This run uses the IHP SG13G2 PDK with a modified .lib file. The gates' delay, capacitance and power values were changed, so the results differ from those of the original IHP SG13G2. The other PDK files (.lef, .gds, wire RC) are unchanged.

$ cat src/rtl/banco_registradores.sv
// 32 x LARGURA register file: one write port, two registered read ports, r0 hardwired to zero.
// Define BANCO_BYPASS_EN for write-first reads on a same-cycle address match; read-first otherwise.
module banco_registradores #(
   parameter int LARGURA  = 32,
   parameter int NUM_REGS = 32
) (
   input  logic               clock,
   input  logic               reset,
   input  logic [4:0]         regLeitura1,
   input  logic [4:0]         regLeitura2,
   input  logic [4:0]         regEscrita,
   input  logic [LARGURA-1:0] dadoEscrita,
   input  logic               escreveReg,
   output logic [LARGURA-1:0] dadoLeitura1,
   output logic [LARGURA-1:0] dadoLeitura2
);

   localparam int ADDR_W = 5;

   logic [LARGURA-1:0]  registradores [NUM_REGS];
   logic [NUM_REGS-1:0] habilitaEscrita;
   logic [LARGURA-1:0]  leitura1Next;
   logic [LARGURA-1:0]  leitura2Next;

   // One-hot write decode; r0 never gets an enable.
   generate
      for (genvar gi = 0; gi < NUM_REGS; gi++) begin : gDecode
         if (gi == 0) begin : gZero
            assign habilitaEscrita[gi] = 1'b0;
         end else begin : gReg
            assign habilitaEscrita[gi] = escreveReg && (regEscrita == ADDR_W'(gi));
         end
      end
   endgenerate

   always_comb begin
      leitura1Next = registradores[regLeitura1];
      leitura2Next = registradores[regLeitura2];
`ifdef BANCO_BYPASS_EN
      if (escreveReg && (regEscrita == regLeitura1) && (regLeitura1 != '0))
         leitura1Next = dadoEscrita;
      if (escreveReg && (regEscrita == regLeitura2) && (regLeitura2 != '0))
         leitura2Next = dadoEscrita;
`endif
      if (regLeitura1 == '0)
         leitura1Next = '0;
      if (regLeitura2 == '0)
         leitura2Next = '0;
   end

   // Reset clears storage and outputs, and drops any write presented alongside it.
   always_ff @(posedge clock) begin
      if (!reset) begin
         for (int i = 0; i < NUM_REGS; i++)
            registradores[i] <= '0;
         dadoLeitura1 <= '0;
         dadoLeitura2 <= '0;
      end else begin
         for (int i = 1; i < NUM_REGS; i++)
            if (habilitaEscrita[i])
               registradores[i] <= dadoEscrita;
         dadoLeitura1 <= leitura1Next;
         dadoLeitura2 <= leitura2Next;
      end
   end

endmodule
$ cat config.mk
export PLATFORM = ihp-sg13g2
export DESIGN_NAME = banco_registradores
export DESIGN_NICKNAME = d
export VERILOG_FILES = /design/src/rtl/banco_registradores.sv
export SDC_FILE = /design/constraint.sdc
export NUM_CORES = 2
export LEC_CHECK = 0
export ABC_AREA = 1
export BUFFER_PORTS_ARGS = -buffer_cell sg13g2_buf_4
export CAP_MARGIN = 30
export CORE_ASPECT_RATIO = 0.6
export CORE_MARGIN = 35
export CORE_UTILIZATION = 57
export CTS_CLUSTER_DIAMETER = 40
export DETAILED_ROUTE_END_ITERATION = 8
export LIB_FILES = /design/modified/sg13g2_stdcell_typ_1p20V_25C.lib
export PLACE_DENSITY = 0.79
export SLEW_MARGIN = 15
export SYNTH_ARGS = -nofsm -noshare
export SYNTH_HDL_FRONTEND = slang
export SYNTH_SLANG_ARGS = --single-unit
$ cat constraint.sdc
create_clock -name clock -period 1 [get_ports clock]
set_clock_uncertainty 0.15 [all_clocks]
set_input_delay 0.05 -clock clock [delete_from_list [all_inputs] [get_ports clock]]
set_output_delay 0.05 -clock clock [all_outputs]
set_load 0.1 [all_outputs]
$ cat ihp-sg13g2_excerpts/config.mk
# Some lines of ihp-sg13g2/config.mk
# A value set with ?= is a default, which the design's own settings replace.
export DONT_USE_CELLS += \
sg13g2_lgcp_1 \
sg13g2_sighold \
sg13g2_slgcp_1 \
sg13g2_dfrbp_2
export IO_PLACER_V ?= Metal2
export IO_PLACER_H ?= Metal3
export MIN_ROUTING_LAYER    ?= Metal2
export MAX_ROUTING_LAYER    ?= Metal5
$ cat ihp-sg13g2_excerpts/tech.lef
# Some lines of ihp-sg13g2/lef/sg13g2_tech.lef
LAYER Metal2
  TYPE ROUTING ;
  DIRECTION VERTICAL ;
  PITCH 0.48 ;
  WIDTH 0.20 ;
END Metal2
LAYER Metal3
  TYPE ROUTING ;
  DIRECTION HORIZONTAL ;
  PITCH 0.42 ;
  WIDTH 0.20 ;
END Metal3
LAYER Metal4
  TYPE ROUTING ;
  DIRECTION VERTICAL ;
  PITCH 0.48 ;
  WIDTH 0.20 ;
END Metal4
LAYER Metal5
  TYPE ROUTING ;
  DIRECTION HORIZONTAL ;
  PITCH 0.42 ;
  WIDTH 0.20 ;
END Metal5
# Some lines of ihp-sg13g2/lef/sg13g2_stdcell.lef
SITE CoreSite
  CLASS CORE ;
  SIZE 0.48 BY 3.78 ;
END CoreSite
$ cat ihp-sg13g2_excerpts/setRC.tcl
# Some lines of ihp-sg13g2/setRC.tcl
# kohm/um and pF/um, for estimates until the routed wires are extracted.
set_layer_rc -layer Metal2 -resistance 2.53519E-03 -capacitance 1.69121E-04
set_layer_rc -layer Metal3 -resistance 1.54329E-03 -capacitance 1.82832E-04
set_layer_rc -layer Metal4 -resistance 6.31424E-04 -capacitance 1.66454E-04
set_layer_rc -layer Metal5 -resistance 6.84051E-04 -capacitance 8.57431E-05
set_wire_rc -signal -resistance 2.07259E-03 -capacitance 1.73072E-04
set_wire_rc -clock -resistance 2.48603E-03 -capacitance 1.44812E-04
$ cat ihp-sg13g2_excerpts/modified/cells.lib
/* modified .lib: these are not the original PDK's values */
/* An excerpt, not the whole library; the values are the modified ones that the flow read. Cells:
   for some kinds of gate, the type with the most instances after synthesis. It also covers part of
   the worst setup path after synthesis. Some of that path's arcs have their delay table, with only
   the index points near the path's slews and loads. Further tables are examples, with their first
   few index points only. Other cells, attributes and tables are omitted. */
/* /design/modified/sg13g2_stdcell_typ_1p20V_25C.lib (modified) */
library (sg13g2_stdcell_typ_1p20V_25C) {
  delay_model : table_lookup;
  capacitive_load_unit (1,pf);
  leakage_power_unit : "1pW";
  time_unit : "1ns";
  voltage_unit : "1V";
  input_threshold_pct_fall : 50;
  input_threshold_pct_rise : 50;
  nom_voltage : 1.2;
  output_threshold_pct_fall : 50;
  output_threshold_pct_rise : 50;
  slew_lower_threshold_pct_fall : 20;
  slew_lower_threshold_pct_rise : 20;
  slew_upper_threshold_pct_fall : 80;
  slew_upper_threshold_pct_rise : 80;
  power_lut_template (POWER_7x7ds1) {
    variable_1 : input_transition_time;
    variable_2 : total_output_net_capacitance;
  }
  lu_table_template (TIMING_DELAY_7x7ds1) {
    variable_1 : input_net_transition;
    variable_2 : total_output_net_capacitance;
  }
  power_lut_template (passive_POWER_7x1ds1) {
    variable_1 : input_transition_time;
  }
  cell (sg13g2_a21oi_1) {
    area : 9.072;
    cell_leakage_power : 139.662;
    pin (Y) {
      direction : "output";
      function : "!((A1*A2)+B1)";
      timing () {
        related_pin : "A1";
        timing_sense : negative_unate;
        timing_type : combinational;
        cell_rise (TIMING_DELAY_7x7ds1) {
          index_1 ("0.0186, 0.0966");
          index_2 ("0.001, 0.0234");
          values ( \
            "0.0581686, 0.221592", \
            "0.0900833, 0.261841" \
          );
        }
      }
    }
    pin (A1) {
      direction : "input";
      capacitance : 0.00304406;
    }
    pin (A2) {
      direction : "input";
      capacitance : 0.00307998;
    }
    pin (B1) {
      direction : "input";
      capacitance : 0.00290707;
    }
  }
  cell (sg13g2_buf_16) {
    area : 45.36;
    pin (X) {
      direction : "output";
      function : "A";
      timing () {
        related_pin : "A";
        timing_sense : positive_unate;
        timing_type : combinational;
        cell_rise (TIMING_DELAY_7x7ds1) {
          index_1 ("0.0186, 0.0966");
          index_2 ("0.001, 0.3744");
          values ( \
            "0.0548502, 0.127343", \
            "0.0917378, 0.1654" \
          );
        }
      }
    }
    pin (A) {
      direction : "input";
      capacitance : 0.0156859;
    }
  }
  cell (sg13g2_buf_8) {
    area : 23.5872;
    cell_leakage_power : 886.643;
    pin (X) {
      direction : "output";
      function : "A";
    }
    pin (A) {
      direction : "input";
      capacitance : 0.00788052;
    }
  }
  cell (sg13g2_dfrbpq_1) {
    area : 48.9888;
    cell_leakage_power : 592.199;
    pin (Q) {
      direction : "output";
      function : "IQ";
      timing () {
        related_pin : "CLK";
        timing_sense : non_unate;
        timing_type : rising_edge;
        cell_rise (TIMING_DELAY_7x7ds1) {
          index_1 ("0.0186, 0.0966, 0.174");
          index_2 ("0.001, 0.0234, 0.039");
          values ( \
            "0.143807, 0.203832, 0.243682", \
            "0.178372, 0.238926, 0.278883", \
            "0.201988, 0.26243, 0.302377" \
          );
        }
      }
    }
    pin (CLK) {
      direction : "input";
      capacitance : 0.00290816;
      internal_power () {
        rise_power (passive_POWER_7x1ds1) {
          index_1 ("0.0186, 0.0966");
          values ( \
            "0.0112677, 0.0108737" \
          );
        }
      }
    }
    pin (D) {
      direction : "input";
      capacitance : 0.0014906;
    }
    pin (RESET_B) {
      direction : "input";
      capacitance : 0.00534099;
    }
    ff (IQ,IQN) {
      clear : "RESET_B'";
      clocked_on : "CLK";
      next_state : "D";
    }
  }
  cell (sg13g2_inv_1) {
    area : 5.4432;
    cell_leakage_power : 81.9042;
    pin (Y) {
      direction : "output";
      function : "!(A)";
    }
    pin (A) {
      direction : "input";
      capacitance : 0.00246601;
    }
  }
  cell (sg13g2_inv_8) {
    area : 18.144;
    pin (Y) {
      direction : "output";
      function : "!(A)";
      timing () {
        related_pin : "A";
        timing_sense : negative_unate;
        timing_type : combinational;
        cell_rise (TIMING_DELAY_7x7ds1) {
          index_1 ("0.0186, 0.0966");
          index_2 ("0.001, 0.1872, 0.312");
          values ( \
            "0.0173116, 0.0897056, 0.135765", \
            "0.0318526, 0.134636, 0.182558" \
          );
        }
      }
    }
    pin (A) {
      direction : "input";
      capacitance : 0.0193076;
    }
  }
  cell (sg13g2_nand2_1) {
    area : 7.2576;
    cell_leakage_power : 134.055;
    pin (Y) {
      direction : "output";
      function : "!(A*B)";
      internal_power () {
        related_pin : "B";
        rise_power (POWER_7x7ds1) {
          index_1 ("0.0186, 0.0966");
          index_2 ("0.001, 0.0234, 0.039");
          values ( \
            "0.00157288, 0.00169185, 0.00167195", \
            "0.00144987, 0.00158208, 0.00158627" \
          );
        }
      }
    }
    pin (A) {
      direction : "input";
      capacitance : 0.00291479;
    }
    pin (B) {
      direction : "input";
      capacitance : 0.0030079;
    }
  }
  cell (sg13g2_nand4_1) {
    area : 10.8864;
    pin (Y) {
      direction : "output";
      function : "!(A*B*C*D)";
      timing () {
        related_pin : "D";
        timing_sense : negative_unate;
        timing_type : combinational;
        cell_fall (TIMING_DELAY_7x7ds1) {
          index_1 ("0.0186, 0.0966");
          index_2 ("0.001, 0.0234, 0.039");
          values ( \
            "0.0804676, 0.253063, 0.371936", \
            "0.10553, 0.281285, 0.400508" \
          );
        }
      }
    }
    pin (A) {
      direction : "input";
      capacitance : 0.00289974;
    }
    pin (B) {
      direction : "input";
      capacitance : 0.00304044;
    }
    pin (C) {
      direction : "input";
      capacitance : 0.00305936;
    }
    pin (D) {
      direction : "input";
      capacitance : 0.00302933;
    }
  }
  cell (sg13g2_nor2_1) {
    area : 7.2576;
    cell_leakage_power : 95.362;
    pin (Y) {
      direction : "output";
      function : "!(A+B)";
    }
    pin (A) {
      direction : "input";
      capacitance : 0.00252376;
    }
    pin (B) {
      direction : "input";
      capacitance : 0.00242282;
    }
  }
  cell (sg13g2_nor2_2) {
    area : 10.8864;
    pin (Y) {
      direction : "output";
      function : "!(A+B)";
      timing () {
        related_pin : "A";
        timing_sense : negative_unate;
        timing_type : combinational;
        cell_rise (TIMING_DELAY_7x7ds1) {
          index_1 ("0.0186, 0.0966, 0.174");
          index_2 ("0.001, 0.0234, 0.039");
          values ( \
            "0.0425462, 0.114699, 0.163685", \
            "0.0677463, 0.14785, 0.197695", \
            "0.0805576, 0.173588, 0.226341" \
          );
        }
      }
    }
    pin (A) {
      direction : "input";
      capacitance : 0.00481676;
    }
    pin (B) {
      direction : "input";
      capacitance : 0.00465159;
    }
  }
  cell (sg13g2_nor2b_2) {
    area : 12.7008;
    pin (Y) {
      direction : "output";
      function : "!(A+!B_N)";
      timing () {
        related_pin : "B_N";
        timing_sense : positive_unate;
        timing_type : combinational;
        cell_fall (TIMING_DELAY_7x7ds1) {
          index_1 ("0.0186, 0.0966");
          index_2 ("0.001, 0.0468");
          values ( \
            "0.0756536, 0.140159", \
            "0.115387, 0.181026" \
          );
        }
      }
    }
    pin (A) {
      direction : "input";
      capacitance : 0.00470747;
    }
    pin (B_N) {
      direction : "input";
      capacitance : 0.00222479;
    }
  }
  cell (sg13g2_o21ai_1) {
    area : 9.072;
    cell_leakage_power : 206.423;
    pin (Y) {
      direction : "output";
      function : "!((A1+A2)*B1)";
      timing () {
        related_pin : "A1";
        timing_sense : negative_unate;
        timing_type : combinational;
        cell_rise (TIMING_DELAY_7x7ds1) {
          index_1 ("0.0186, 0.0966, 0.174");
          index_2 ("0.001, 0.0234");
          values ( \
            "0.0915729, 0.306369", \
            "0.130627, 0.350764", \
            "0.156021, 0.388758" \
          );
        }
      }
      internal_power () {
        related_pin : "B1";
        rise_power (POWER_7x7ds1) {
          index_1 ("0.0186, 0.0966");
          index_2 ("0.001, 0.0234");
          values ( \
            "0.0012946, 0.00168719", \
            "0.00117737, 0.00150676" \
          );
        }
      }
    }
    pin (A1) {
      direction : "input";
      capacitance : 0.00273096;
    }
    pin (A2) {
      direction : "input";
      capacitance : 0.00270589;
    }
    pin (B1) {
      direction : "input";
      capacitance : 0.0025998;
    }
  }
  cell (sg13g2_tiehi) {
    area : 7.2576;
    cell_leakage_power : 90.5831;
    pin (L_HI) {
      direction : "output";
      function : "1";
    }
  }
}
Results with the modified .lib:
---- Word level (Yosys, flattened, before mapping) ----
Memory sizes are Yosys's and may differ from the RTL's. A register that Yosys moved wholly into a read port is not among the register bits.
Index checks and enable logic that the tools add are counted.
word-level totals
  register bits ........................... 0
  memory bits (writable) .................. 1024
  input bits .............................. 50
  output and inout port bits .............. 64
  word-level logic and storage cells ...... 224
  memories ................................ 1
cells by class
  equal/unequal tests ..................... 31
  muxes and demuxes ....................... 125
  bitwise logic cells ..................... 32
  reductions and logical operators ........ 35
memories
  memory         depth  width  rd ports  clocked after Yosys merged registers in  write ports  RTL line  RTL
  registradores  32     32     2         2                                        32           20        logic [LARGURA-1:0] registradores [NUM_REGS];
operator list
  kind                                            count
  2-to-1 mux 32 bit                               31
  2-to-1 mux 1 bit                                94
  == test 5 bit (second input constant)           16
  == test 5 x 4 -> 1 bit (second input constant)  8
  logical AND 1 bit                               31
  OR 1 bit                                        31
  == test 5 x 3 -> 1 bit (second input constant)  4
  == test 5 x 2 -> 1 bit (second input constant)  2
  logical NOT 5 bit                               2
  == test 5 x 1 -> 1 bit (second input constant)  1
  OR reduction 2 bit                              2
  inverter 1 bit                                  1

---- Longest topological paths before layout ----
  word-level depth ........................ 6
  gate-level depth with buffers ........... 14
  depth with buffers taken out ............ 11

---- Worst setup path before layout ----
Ideal clock, no wire load.
  kind .................................... input to register
  start ................................... in regLeitura2[0]
  end ..................................... reg dadoLeitura2[14], read port of registradores
  library setup time ...................... 0.109 ns
  data arrival time ....................... 0.825 ns
  data required time ...................... 0.741 ns
  setup slack ............................. -0.083 ns
  stages on the path ...................... 12
  path buffers ............................ 5
  path through ............................ buf_16 -> inv_8 -> buf_16 -> nor2_2 -> buf_8 -> buf_16 -> buf_16 -> nand2_1 -> nand4_1 -> nor2b_2 -> nor2_2 -> nor2_2
on the way
  longest elaborated chain between the ends .. 2
RTL lines
  element                       RTL line  RTL
  start: declaration            10        input logic [4:0] regLeitura2,
  logical NOT 5 bit             47        if (regLeitura2 == '0)
  OR reduction 2 bit (no line)  n/a
  end: declaration              15        output logic [LARGURA-1:0] dadoLeitura2
Parallel ways exist; a longest one is shown, timed or not.

---- The excerpt's cells in the synthesized netlist ----
instances and area
  cell              count  area of all instances (um^2)
  nand2_1           3131   22723.5
  dfrbpq_1          1056   51732.2
  o21ai_1           992    8999.4
  inv_1             711    3870.1
  nor2_1            538    3904.6
  buf_8             322    7595.1
  a21oi_1           169    1533.2
  buf_16            38     1723.7
  nor2_2            36     391.9
  nor2b_2           29     368.3
  nand4_1           12     130.6
  inv_8             3      54.4
  tiehi             1      7.3
  other types (14)  1862   18285.5
  all cells         8900   121319.9

---- Cell delays on the worst setup path before layout ----
Ideal clock, no wire load.
start of the path
  kind .................................... input to register
  arrival at the input port ............... 0.0500 ns
arc by arc
  cell     arc     transitions  input slew (ns)  fanout  output load (pF)  cell delay (ns)
  buf_16   A->X    fall->fall   0.0000           8       0.0556            0.0627
  inv_8    A->Y    fall->rise   0.0252           1       0.0160            0.0246
  buf_16   A->X    rise->rise   0.0182           8       0.0576            0.0656
  nor2_2   B->Y    rise->fall   0.0276           1       0.0078            0.0335
  buf_8    A->X    fall->fall   0.0256           10      0.0915            0.0963
  buf_16   A->X    fall->fall   0.0484           10      0.0950            0.0922
  buf_16   A->X    fall->fall   0.0337           10      0.0475            0.0770
  nand2_1  A->Y    fall->rise   0.0248           1       0.0032            0.0298
  nand4_1  D->Y    rise->fall   0.0282           1       0.0022            0.0927
  nor2b_2  B_N->Y  fall->fall   0.0642           1       0.0048            0.1044
  nor2_2   A->Y    fall->rise   0.0288           1       0.0048            0.0582
  nor2_2   A->Y    rise->fall   0.0505           1       0.0015            0.0375
end of the path
  data arrival time ....................... 0.8245 ns
  data required time ...................... 0.7412 ns
  setup slack ............................. -0.0834 ns

Results with the modified .lib:
==> impl_metrics.toml <==
[run_status]
status = "finished with violations"
violations = "max-fanout violations, negative setup slack"

[timing]
worst_pin_slew_ps = 405.4
period_minus_slack_ps = 1319
drv_fanout = 1
hold_viol = 0
fin_crit_sh_pct = 131.9
max_slew_margin_pct = 83.83
rsz0062_at_grt = "true"
slew_violations = 0
setup_ws_ps = -319.1
setup_viol = 158
fin_tns_setup_ps = -15120
max_freq_mhz = 758.1

[synth]
yosysUniqueCellTypes = 27
synth.top_cells.by_count = "nand2_1 (3,131), dfrbpq_1 (1,056), o21ai_1 (992)"
synthCells = 8900
synth.ff_latch_count = 1056
yosysSeqAreaShare_pct = 42.64
synth.most_common_cell = "nand2_1"
synth.top_cell.area_share_pct = 42.64
syn_area_mm2 = 0.1213
yosys_warnings = 1
synth_top_cell_by_area = "dfrbpq_1"
post_synth.cell_area_avg_um2 = 13.63
synth.top_cells.by_area = "dfrbpq_1 (43%), nand2_1 (19%), o21ai_1 (7.4%)"
synth_ff_type = "dfrbpq_1"

[floorplanning]
num_rows = 93
num_tap_cells = 0
io_pins = 114
dieWidth_um = 665.6
initial_core_util_pct = 57.98
die_h_um = 427.4
core_mm2 = 0.2092
die_area_mm2 = 0.2844

[critical_path]
reg2reg_from = "registradores[31][7]"
slowest_stage = "nand3_1"
rr_worst_depth = 10
cp.required_ps = 1130
slowest_delay_ps = 230
r2r_slack_ps = -320
path_depth = 10
cp-end-kind = "flop"
r2r_end = "dadoLeitura1[7]"
cp_top_family = "simple AND/OR/NAND/NOR gates"
cp-start-kind = "flop"
crit_type = "reg2reg"
worstPathCellList = "inv_2 -> buf_2 -> nand2_2 -> nand3_1 -> nand3_1 -> nand3_1 -> nand2_2 -> nand2_2 -> buf_8 -> nor2b_2"
crit_arrival_ps = 1450
critical_path_buf_inv_count = 3
worstPathMaxFanout = 3

[finish]
final_cells = 12380
fill_cells = 7807
diodes = 0
final_nets = 12310
synthToLayoutAreaGrowth_pct = 35.93
final_core_utilization_pct = 78.81
drive_gt1_share_pct = 24.24

[clock_tree]
clock_sinks = 1056
cts_tree = "done"
clkTransAtPathRegs_ps = 30
h-tree-depth = 5
clock_path_buffers = 4
clock_latency_ps = 430
ctsRootBufferMaster = "buf_16"
cts_buffers = 220

[place]
hpwl_um = 310000
numPortBuffers = 113
gp_congestion = 0.5882
dp.cells = 11870

[routing]
vias = 78900
drcViolationCount = 0
drtAntennaViolNets = 0
routed_wirelength_um = 432200
detail_route.wl_per_cell_um = 34.91
viasPerCell = 6.371
dr.pass1.iters = 6
drt_iter0_markers = 9370

[global_route]
overflow = 0
grt_pass1_wl_um = 599300
antenna_found_initial = 2
grt_use_total_pct = 18.36
grt_pass1_vias = 72700
grt_max_degree = 17

[power]
p_leak_nw = 6299
p_per_area_mw_per_mm2 = 802.2
ir_worst_vdd_uv = 80490

[min_path]
hold_path_end = "dadoLeitura1[29]"
whs_path_depth = 7
min_path_type = "in2reg"
min_from = "reset"

[flow_run]
cap_violations = 0
-- state kept, by name (all words and copies together), names as in the netlist --
name and cells:
registradores 992, dadoLeitura2 32, dadoLeitura1 32
-- how the worst max path moves through the flow --
stage                               startpoint          endpoint  slack [ps]
final                     registradores[31][7]   dadoLeitura1[7]        -320
after global routing       registradores[3][7]   dadoLeitura1[7]        -410
after CTS                 registradores[27][7]   dadoLeitura1[7]        -310
after detailed placement        regLeitura2[1]   dadoLeitura2[2]        -880
after global placement          regLeitura2[0]   dadoLeitura2[2]        -850
after floorplan                 regLeitura2[0]  dadoLeitura2[11]         -70
-- logic make-up (layout without fill, tap and decap cells) --
family | after synthesis | in the layout | synth area share (%)
compound gates | 1179 | 1179 | 8.888
other cells | 1 | 1056 | 0.005982
flops | 1056 | 1056 | 42.64
simple gates | 5204 | 5204 | 33.84
buf+inv | 1460 | 3888 | 14.62
-- worst reg2reg max path: cells and delay by family (launching register included) --
kind,cells,stage delay (ps)
buffers and inverters,3,220
flip-flops,1,160
AND/OR/NAND/NOR,7,670
-- metrics by stage --
stage | total power [mW] | setup WS, ps | cell area [µm²] | hold slack [ps]
3_3_place_gp | 74.38 | -849.0 | 146100 | 122.0
4_1_cts | 130.1 | -306.2 | 163300 | -82.64
3_5_place_dp | 74.75 | -878.0 | 146100 | 126.7
6_report | 132.3 | -319.1 | 164900 | 38.19
5_1_grt | 134.2 | -412.0 | 164900 | -115.5
2_1_floorplan | 68.98 | -70.68 | 130700 | 27.46
-- repair_timing --
action / CTS / global route
pin swaps: 291 / 294
hold buffers: 81 / 3
resized for setup: 702 / 570
hold endpoints to repair: 948 / 26
setup buffers: 135 / 62
setup endpoints to repair: 128 / 318
-- area by class of cell --
class	instances	area [µm²]	area share [%]
Clock buffer	268	11420	6.923
Clock inverter	76	718.5	0.4357
Inverter	746	4835	2.932
Multi-Input combinational cell	6383	54530	33.07
Sequential cell	1056	52060	31.57
Tie cell	1056	7664	4.648
Timing Repair Buffer	2798	33670	20.42
-- power by group --
| part | switching (mW) | internal, mW | total, mW |
|---|---|---|---|
| combinational | 9.79 | 6.02 | 15.8 |
| sequential | 0.638 | 60.5 | 61.1 |
| clock | 17.0 | 38.3 | 55.3 |
| total | 27.4 | 105 | 132 |
-- routing by layer --
metal,global-route usage (%),vias up,routed length (µm)
Metal5,1.101,-,10040
Metal4,3.351,641,62380
Metal3,30.69,7828,191400
Metal2,39.21,35770,168400
Metal1,-,34660,-
-- cells in the final DEF (no fill, tap or decap), types with 153 or more instances in the layout --
cell      netlist  final
nor2_1        538    421
buf_1          48   1482
nand2_2       168    669
tiehi           1   1056
inv_2          18    247
o21ai_1       992    992
dfrbpq_2        0    183
inv_1         711    467
buf_8         322    569
buf_2         106    392
buf_16         38    266
buf_4         200    289
nand3_1       945    945
nand2_1      3131   2630
nor2_2         36    153
dfrbpq_1     1056    873
Note: power is estimated with default switching activity, not from simulation.
